`config.mk`:
```
export PLATFORM = asap7
export DESIGN_NAME = uart_tx_scheduler
export DESIGN_NICKNAME = d
export VERILOG_FILES = /design/src/rtl/uart_pkg.sv /design/src/rtl/rr_arbiter.sv /design/src/rtl/uart_tx_scheduler.sv
export SDC_FILE = /design/constraint.sdc
export NUM_CORES = 1
export LEC_CHECK = 0
export ABC_AREA = 1
export BUFFER_PORTS_ARGS = -buffer_cell BUFx2_ASAP7_75t_R
export CORE_MARGIN = 1
export CORE_UTILIZATION = 50
export CORNER = TC
export CTS_CLUSTER_SIZE = 24
export DETAILED_ROUTE_END_ITERATION = 16
export GPL_TIMING_DRIVEN = 0
export PLACE_DENSITY = 0.73
export SYNTH_ARGS = -nofsm -noshare
export SYNTH_HDL_FRONTEND = slang
export SYNTH_SLANG_ARGS = --single-unit
```
`constraint.sdc`:
```
# times in ps, capacitances in fF
create_clock -name clk_50MHz -period 415 [get_ports clk_50MHz]
set_clock_uncertainty 10 [all_clocks]
set_input_delay 20.75 -clock clk_50MHz [delete_from_list [all_inputs] [get_ports clk_50MHz]]
set_output_delay 20.75 -clock clk_50MHz [all_outputs]
set_load 2 [all_outputs]
```
`src/rtl/uart_pkg.sv`:
```
// Shared definitions for the UART transmit scheduler: FSM encoding, default
// byte width and a constant-evaluable clog2.
package uart_pkg;

    localparam int unsigned DATA_BITS_DEF = 8;

    typedef enum logic [1:0] {
        S_IDLE      = 2'd0,
        S_SEND      = 2'd1,
        S_WAIT_DONE = 2'd2
    } state_e;

    function automatic int unsigned clog2(input int unsigned value);
        int unsigned r;
        r = 0;
        for (int unsigned i = 0; i < 32; i++) begin
            if ((64'(1) << i) < 64'(value)) r = i + 1;
        end
        return r;
    endfunction

endpackage

```
`src/rtl/rr_arbiter.sv`:
```
// Combinational round-robin search: first valid requester at or after rr_ptr,
// wrapping modulo NUM_REQ.
module rr_arbiter
    import uart_pkg::*;
#(
    parameter  int unsigned NUM_REQ = 4,
    localparam int unsigned GW      = clog2(NUM_REQ)
) (
    input  logic [NUM_REQ-1:0] req_valid_i,
    input  logic [GW-1:0]      rr_ptr_i,
    output logic [GW-1:0]      winner_o,
    output logic               any_valid_o
);

    logic [GW:0]   sum;
    logic [GW-1:0] idx;

    always_comb begin
        winner_o    = '0;
        any_valid_o = 1'b0;
        sum         = '0;
        idx         = '0;
        for (int unsigned k = 0; k < NUM_REQ; k++) begin
            // rr_ptr + k stays below 2*NUM_REQ, so a single subtract wraps it
            sum = {1'b0, rr_ptr_i} + (GW+1)'(k);
            if (sum >= (GW+1)'(NUM_REQ)) sum = sum - (GW+1)'(NUM_REQ);
            idx = sum[GW-1:0];
            if (!any_valid_o && req_valid_i[idx]) begin
                winner_o    = idx;
                any_valid_o = 1'b1;
            end
        end
    end

endmodule

```
`src/rtl/uart_tx_scheduler.sv`:
```
// Shares one UART transmitter among NUM_REQ byte streams with round-robin
// arbitration and a packet lock bounded by MAX_BURST and TIMEOUT_CYCLES.
module uart_tx_scheduler
    import uart_pkg::*;
#(
    parameter  int unsigned DATA_BITS      = DATA_BITS_DEF,
    parameter  int unsigned NUM_REQ        = 4,
    parameter  int unsigned MAX_BURST      = 16,
    parameter  int unsigned TIMEOUT_CYCLES = 50000,
    localparam int unsigned GW             = clog2(NUM_REQ)
) (
    input  logic                         clk_50MHz,
    input  logic                         reset,
    input  logic [NUM_REQ-1:0]           req_valid,
    input  logic [NUM_REQ*DATA_BITS-1:0] req_data,
    input  logic [NUM_REQ-1:0]           req_last,
    output logic [NUM_REQ-1:0]           req_ready,
    input  logic                         tx_busy,
    input  logic                         tx_done_tick,
    output logic                         tx_start,
    output logic [DATA_BITS-1:0]         tx_data,
    output logic [GW-1:0]                grant_id,
    output logic                         grant_active,
    output logic                         forced_release
);

    localparam int unsigned BW = clog2(MAX_BURST + 1);
    localparam int unsigned TW = (clog2(TIMEOUT_CYCLES) < 1) ? 1 : clog2(TIMEOUT_CYCLES);

    state_e                 state_q, state_d;
    logic [GW-1:0]          rr_ptr_q, rr_ptr_d;
    logic [GW-1:0]          grant_id_q, grant_id_d;
    logic                   grant_active_q, grant_active_d;
    logic [DATA_BITS-1:0]   tx_data_q, tx_data_d;
    logic                   tx_start_q, tx_start_d;
    logic [NUM_REQ-1:0]     req_ready_q, req_ready_d;
    logic                   forced_q, forced_d;
    logic                   last_q, last_d;
    logic [BW-1:0]          burst_cnt_q, burst_cnt_d;
    logic [TW-1:0]          timeout_cnt_q, timeout_cnt_d;

    logic [GW-1:0]          winner;
    logic                   any_valid;
    logic [DATA_BITS-1:0]   sel_data;
    logic                   release_c;

    rr_arbiter #(.NUM_REQ(NUM_REQ)) u_arb (
        .req_valid_i (req_valid),
        .rr_ptr_i    (rr_ptr_q),
        .winner_o    (winner),
        .any_valid_o (any_valid)
    );

    // Byte offered by the current owner.
    always_comb begin
        sel_data = '0;
        for (int unsigned i = 0; i < NUM_REQ; i++) begin
            if (grant_id_q == GW'(i)) sel_data = req_data[i*DATA_BITS +: DATA_BITS];
        end
    end

    always_ff @(posedge clk_50MHz or negedge reset) begin
        if (!reset) begin
            state_q        <= S_IDLE;
            rr_ptr_q       <= '0;
            grant_id_q     <= '0;
            grant_active_q <= 1'b0;
            tx_data_q      <= '0;
            tx_start_q     <= 1'b0;
            req_ready_q    <= '0;
            forced_q       <= 1'b0;
            last_q         <= 1'b0;
            burst_cnt_q    <= '0;
            timeout_cnt_q  <= '0;
        end else begin
            state_q        <= state_d;
            rr_ptr_q       <= rr_ptr_d;
            grant_id_q     <= grant_id_d;
            grant_active_q <= grant_active_d;
            tx_data_q      <= tx_data_d;
            tx_start_q     <= tx_start_d;
            req_ready_q    <= req_ready_d;
            forced_q       <= forced_d;
            last_q         <= last_d;
            burst_cnt_q    <= burst_cnt_d;
            timeout_cnt_q  <= timeout_cnt_d;
        end
    end

    always_comb begin
        state_d        = state_q;
        rr_ptr_d       = rr_ptr_q;
        grant_id_d     = grant_id_q;
        grant_active_d = grant_active_q;
        tx_data_d      = tx_data_q;
        last_d         = last_q;
        burst_cnt_d    = burst_cnt_q;
        timeout_cnt_d  = timeout_cnt_q;
        tx_start_d     = 1'b0;
        req_ready_d    = '0;
        forced_d       = 1'b0;
        release_c      = 1'b0;

        unique case (state_q)
            S_IDLE: begin
                if (any_valid && !tx_busy) begin
                    grant_id_d     = winner;
                    grant_active_d = 1'b1;
                    state_d        = S_SEND;
                end
            end
            S_SEND: begin
                if (req_valid[grant_id_q] && !tx_busy) begin
                    tx_data_d     = sel_data;
                    last_d        = req_last[grant_id_q];
                    tx_start_d    = 1'b1;
                    req_ready_d   = NUM_REQ'(1) << grant_id_q;
                    burst_cnt_d   = burst_cnt_q + BW'(1);
                    timeout_cnt_d = '0;
                    state_d       = S_WAIT_DONE;
                end else if (timeout_cnt_q == TW'(TIMEOUT_CYCLES - 1)) begin
                    release_c = 1'b1;
                    forced_d  = 1'b1;
                end else if (timeout_cnt_q != '1) begin
                    timeout_cnt_d = timeout_cnt_q + TW'(1);
                end
            end
            S_WAIT_DONE: begin
                if (tx_done_tick) begin
                    if (last_q) begin
                        release_c = 1'b1;
                    end else if (burst_cnt_q == BW'(MAX_BURST)) begin
                        release_c = 1'b1;
                        forced_d  = 1'b1;
                    end else begin
                        state_d = S_SEND;
                    end
                end
            end
            default: state_d = S_IDLE;
        endcase

        // Hand the pointer to the requester after the owner.
        if (release_c) begin
            rr_ptr_d       = (grant_id_q == GW'(NUM_REQ - 1)) ? '0 : grant_id_q + GW'(1);
            grant_active_d = 1'b0;
            burst_cnt_d    = '0;
            timeout_cnt_d  = '0;
            state_d        = S_IDLE;
        end
    end

    assign req_ready      = req_ready_q;
    assign tx_start       = tx_start_q;
    assign tx_data        = tx_data_q;
    assign grant_id       = grant_id_q;
    assign grant_active   = grant_active_q;
    assign forced_release = forced_q;

endmodule

```
==> insert_results.sql <==
INSERT INTO impl_metrics (metric_group, metric, value, unit) VALUES
('outcome', 'outcome', 'complete, no violations', ''),
('floorplan', 'die_x', '11.7', 'µm'),
('setup_path', 'crit_start', 'timeout_cnt_q[2]', ''),
('place', 'portBuffers', '60', ''),
('cells_and_area', 'seq_area', '16.3', 'µm²'),
('clocking', 'clock_tree.htree_level_count', '2', ''),
('logic_synthesis', 'synth_seq_area_share', '34.3', '%'),
('timing', 'max_freq', '2750', 'MHz'),
('timing', 'hold_viol', '0', ''),
('global_routing', 'grt_remaining_overflow', '0', ''),
('global_routing', 'grt.m4_usage', '2.16', '%'),
('logic_synthesis', 'syn-instance-count', '364', ''),
('logic_synthesis', 'synth_cell_type_count', '37', ''),
('routing', 'avgRoutedWirePerCell', '1.57', 'µm'),
('global_routing', 'grt.m2_usage', '18.7', '%'),
('global_routing', 'grt_start_max_net_pins', '44', ''),
('setup_path', 'reg2reg_from', 'timeout_cnt_q[2]', ''),
('floorplan', 'die_span_y', '11.7', 'µm'),
('timing', 'timing.setup.tns', '0', 'ps'),
('timing', 'fin_crit', '364', 'ps'),
('clocking', 'maximum_clock_path_buffer_count', '2', ''),
('logic_synthesis', 'synthesis.area_per_instance', '0.131', 'µm²'),
('logic_synthesis', 'synth_top_cell_area_share', '34.3', '%'),
('timing', 'final-setup-viol-count', '0', ''),
('setup_path', 'worst-endpoint-required', '440', 'ps'),
('cells_and_area', 'final_layout_net_count', '530', ''),
('logic_synthesis', 'synth_seq_cells', '43', ''),
('clocking', 'cts.root.buffer_cell', 'BUFx2_ASAP7_75t_R', ''),
('setup_path', 'critical_path.endpoint', 'timeout_cnt_q[9]', ''),
('place', 'gp_congestion', '0.546', ''),
('timing', 'maxSlewViolCount', '0', ''),
('cells_and_area', 'post_route_cells_drive_above_1_share', '30.9', '%'),
('cells_and_area', 'filler_cell_count', '532', ''),
('logic_synthesis', 'netlist_area', '47.5', 'µm²'),
('floorplan', 'ioPinCount', '61', ''),
('setup_path', 'critical_path.startpoint_type', 'flop', ''),
('floorplan', 'coreArea', '91.9', 'µm²'),
('cells_and_area', 'area_growth', '20.9', '%'),
('setup_path', 'worst_setup_slack_for_register_to_register_paths', '51', 'ps'),
('global_routing', 'grt_first_pass_wirelength', '1470', 'µm'),
('timing', 'rsz_0062_raised_after_global_routing', 'false', ''),
('clocking', 'cts.repair_timing.setup_buffer_count', '0', ''),
('routing', 'wirelength', '874', 'µm'),
('logic_synthesis', 'synthDominantAreaCellType', 'DFFASRHQNx1_ASAP7_75t_R', ''),
('setup_path', 'path_depth_of_the_worst_reg2reg_path', '9', ''),
('floorplan', 'die_area', '138', 'µm²'),
('routing', 'drtAntennaViolNets', '0', ''),
('power', 'cellLeakagePower', '38.8', 'nW'),
('cells_and_area', 'diodes', '0', ''),
('timing', 'timing.max_slew.rel_slack', '38.6', '%'),
('clocking', 'cts_sinks', '43', ''),
('clocking', 'clock_transition_time_at_the_flip_flop_clock_pins_of_the_worst_setup_and_hold_paths', '38', 'ps'),
('timing', 'final_min_period_over_clock_period', '87.6', '%'),
('cells_and_area', 'multiInputGateArea', '27.3', 'µm²'),
('power', 'totalPowerFinal', '0.837', 'mW'),
('logic_synthesis', 'synth-warning-count', '1', ''),
('routing', 'drt-vias-per-instance', '6.12', ''),
('power', 'power_per_cell_area', '14600', 'mW/mm²'),
('logic_synthesis', 'post_synth_main_area_contributors', 'DFFASRHQNx1_ASAP7_75t_R 34%, NAND2x1_ASAP7_75t_R 9.6%, NOR2x1_ASAP7_75t_R 9.0%', ''),
('setup_path', 'worstPathArrival', '389', 'ps'),
('routing', 'drc_errors', '0', ''),
('routing', 'dr.pass1.iters', '4', ''),
('hold_path', 'hold_path_class', 'input pin to async pin', ''),
('global_routing', 'grt_pass1_vias', '3266', ''),
('setup_path', 'ws_path_type', 'flop to flop', ''),
('setup_path', 'crit_path_end_kind', 'flop', ''),
('clocking', 'worst_skew_pair.late_latency', '55', 'ps'),
('setup_path', 'crit-reg2reg-capture', 'timeout_cnt_q[9]', ''),
('job', 'max_cap_violations', '0', ''),
('routing', 'detailroute.via_count', '3401', ''),
('global_routing', 'grt.total_usage', '8.05', '%'),
('timing', 'worstMarginPinSlew', '197', 'ps'),
('floorplan', 'core.rowCount', '35', ''),
('global_routing', 'groute.layer.m3.usage', '16.2', '%'),
('routing', 'first_iter_violations', '77', ''),
('clocking', 'cts_repair_resize_count', '0', ''),
('clocking', 'clock_tree_from_tritoncts', 'built', ''),
('clocking', 'cts-buffers-inserted', '5', ''),
('power', 'ir_worst_vdd', '0.00426', 'V'),
('global_routing', 'globalRoute.busiestLayer', 'M2', ''),
('floorplan', 'initial_utilization', '51.7', '%'),
('setup_path', 'critical_path_peak_fanout', '10', ''),
('place', 'half_perimeter_wire_length_after_detailed_placement', '694', 'µm');
==> worst max-delay path: stages (launching register included) <==
cell,delay (ps)
DFFASRHQNx1_ASAP7_75t_R,88
NOR3x2_ASAP7_75t_R,38
NAND2x1_ASAP7_75t_R,31
NOR3x1_ASAP7_75t_R,26
AOI21x1_ASAP7_75t_R,50
NAND2x2_ASAP7_75t_R,24
BUFx4f_ASAP7_75t_R,34
NOR2x1_ASAP7_75t_R,16
NAND2x1_ASAP7_75t_R,12
OAI21x1_ASAP7_75t_R,9
==> registers in the layout (all words and copies together), names as in the netlist <==
signal,count
rr_ptr_q,2
state_q,2
req_ready,4
grant_active,1
timeout_cnt_q,16
grant_id,2
tx_data,8
forced_release,1
tx_start,1
burst_cnt_q,5
last_q,1
==> how the worst min path moves through the flow <==
| stage | from | to | slack [ps] |
|---|---|---|---|
| finish | reset | timeout_cnt_q[13] | 2 |
| global route | reset | timeout_cnt_q[13] | 5 |
| detailed placement | tx_data[7] | tx_data[7] | 47 |
| global placement | tx_data[7] | tx_data[7] | 47 |
| CTS | reset | timeout_cnt_q[13] | 4 |
| floorplan | reset | burst_cnt_q[0] | -10 |
==> per-layer routing <==
metal	routed length [µm]	vias up
M1	-	1367
M4	65	47
M6	0	0
M7	0	-
M5	50	0
M3	419	150
M2	340	1837
==> layout make-up <==
cell class / instances / area share (%)
clock buffers: 7 / 1.29
inverters: 52 / 4.16
multi-input cells: 253 / 47.5
flip-flops and latches: 43 / 28.4
tie cells: 43 / 3.27
plain buffers: 15 / 2.61
well taps: 70 / 3.55
repair buffers: 73 / 9.26
==> placed cells by master (no fill, tap or decap), types with 2 or more instances in the layout <==
cell	n
NAND2x1_ASAP7_75t_R	52
INVx2_ASAP7_75t_R	3
OA22x2_ASAP7_75t_R	5
NAND2x2_ASAP7_75t_R	5
OAI21x1_ASAP7_75t_R	24
AND2x2_ASAP7_75t_R	12
OR3x1_ASAP7_75t_R	5
NOR2x2_ASAP7_75t_R	2
DFFASRHQNx1_ASAP7_75t_R	43
AO22x1_ASAP7_75t_R	10
XOR2x2_ASAP7_75t_R	8
AO21x1_ASAP7_75t_R	22
BUFx4f_ASAP7_75t_R	2
XNOR2x2_ASAP7_75t_R	4
AOI21x1_ASAP7_75t_R	16
AND3x1_ASAP7_75t_R	3
BUFx2_ASAP7_75t_R	85
NOR3x1_ASAP7_75t_R	8
OA21x2_ASAP7_75t_R	11
INVx1_ASAP7_75t_R	47
BUFx6f_ASAP7_75t_R	4
NAND3x1_ASAP7_75t_R	7
NOR2x1_ASAP7_75t_R	49
TIEHIx1_ASAP7_75t_R	43
BUFx3_ASAP7_75t_R	2
==> logic make-up after synthesis <==
group	count (synthesis)	share of synthesized area (%)
AND/OR/NAND/NOR	149	31.6
AO/OA/AOI/OAI	92	21.8
buffers and inverters	67	8.19
flip-flops	43	34.3
XOR/XNOR	12	4.05
other	1	0.0920
==> synthesized netlist by cell type <==
library cell,number
AND2x2_ASAP7_75t_R,12
AND3x1_ASAP7_75t_R,3
AND4x1_ASAP7_75t_R,1
AND5x1_ASAP7_75t_R,1
AO21x1_ASAP7_75t_R,22
AO221x1_ASAP7_75t_R,1
AO22x1_ASAP7_75t_R,10
AO32x1_ASAP7_75t_R,1
AOI21x1_ASAP7_75t_R,16
AOI221x1_ASAP7_75t_R,1
AOI22x1_ASAP7_75t_R,1
BUFx2_ASAP7_75t_R,7
BUFx3_ASAP7_75t_R,2
BUFx4f_ASAP7_75t_R,2
BUFx6f_ASAP7_75t_R,4
DFFASRHQNx1_ASAP7_75t_R,43
INVx1_ASAP7_75t_R,47
INVx2_ASAP7_75t_R,3
INVx3_ASAP7_75t_R,1
INVx4_ASAP7_75t_R,1
NAND2x1_ASAP7_75t_R,52
NAND2x2_ASAP7_75t_R,5
NAND3x1_ASAP7_75t_R,7
NAND3x2_ASAP7_75t_R,1
NOR2x1_ASAP7_75t_R,49
NOR2x2_ASAP7_75t_R,2
NOR3x1_ASAP7_75t_R,8
NOR3x2_ASAP7_75t_R,1
OA21x2_ASAP7_75t_R,11
OA22x2_ASAP7_75t_R,5
OAI21x1_ASAP7_75t_R,24
OR2x2_ASAP7_75t_R,1
OR3x1_ASAP7_75t_R,5
OR4x1_ASAP7_75t_R,1
TIEHIx1_ASAP7_75t_R,1
XNOR2x2_ASAP7_75t_R,4
XOR2x2_ASAP7_75t_R,8
==> power breakdown <==
group          switching, mW  internal [mW]  total, mW
logic                  0.293          0.234      0.527
clock network         0.0395         0.0305     0.0699
registers             0.0564          0.184      0.240
total                  0.388          0.449      0.837
==> metrics by stage <==
stage                     setup WS, ps  area (µm²)  utilization (%)  hold WS (ps)  std cells
after global routing              33.4        57.5             62.6          5.26        556
after detailed placement          55.7        55.8             60.7          47.3        536
after global placement            58.2        55.8             60.7          46.7        536
after floorplan                   84.6        49.4                -         -10.4        406
final                             51.3        57.5             62.6          1.58        556
after CTS                         52.2        57.5             62.6          3.79        556
==> timing repair <==
| item | 4_1_cts | 5_1_grt |
|---|---|---|
| hold buffers | 13 | 0 |
| endpoints found under the hold margin | 51 | 0 |
| endpoints found under the setup margin | 0 | 0 |
No activity file was read; power rests on OpenSTA's default activity.
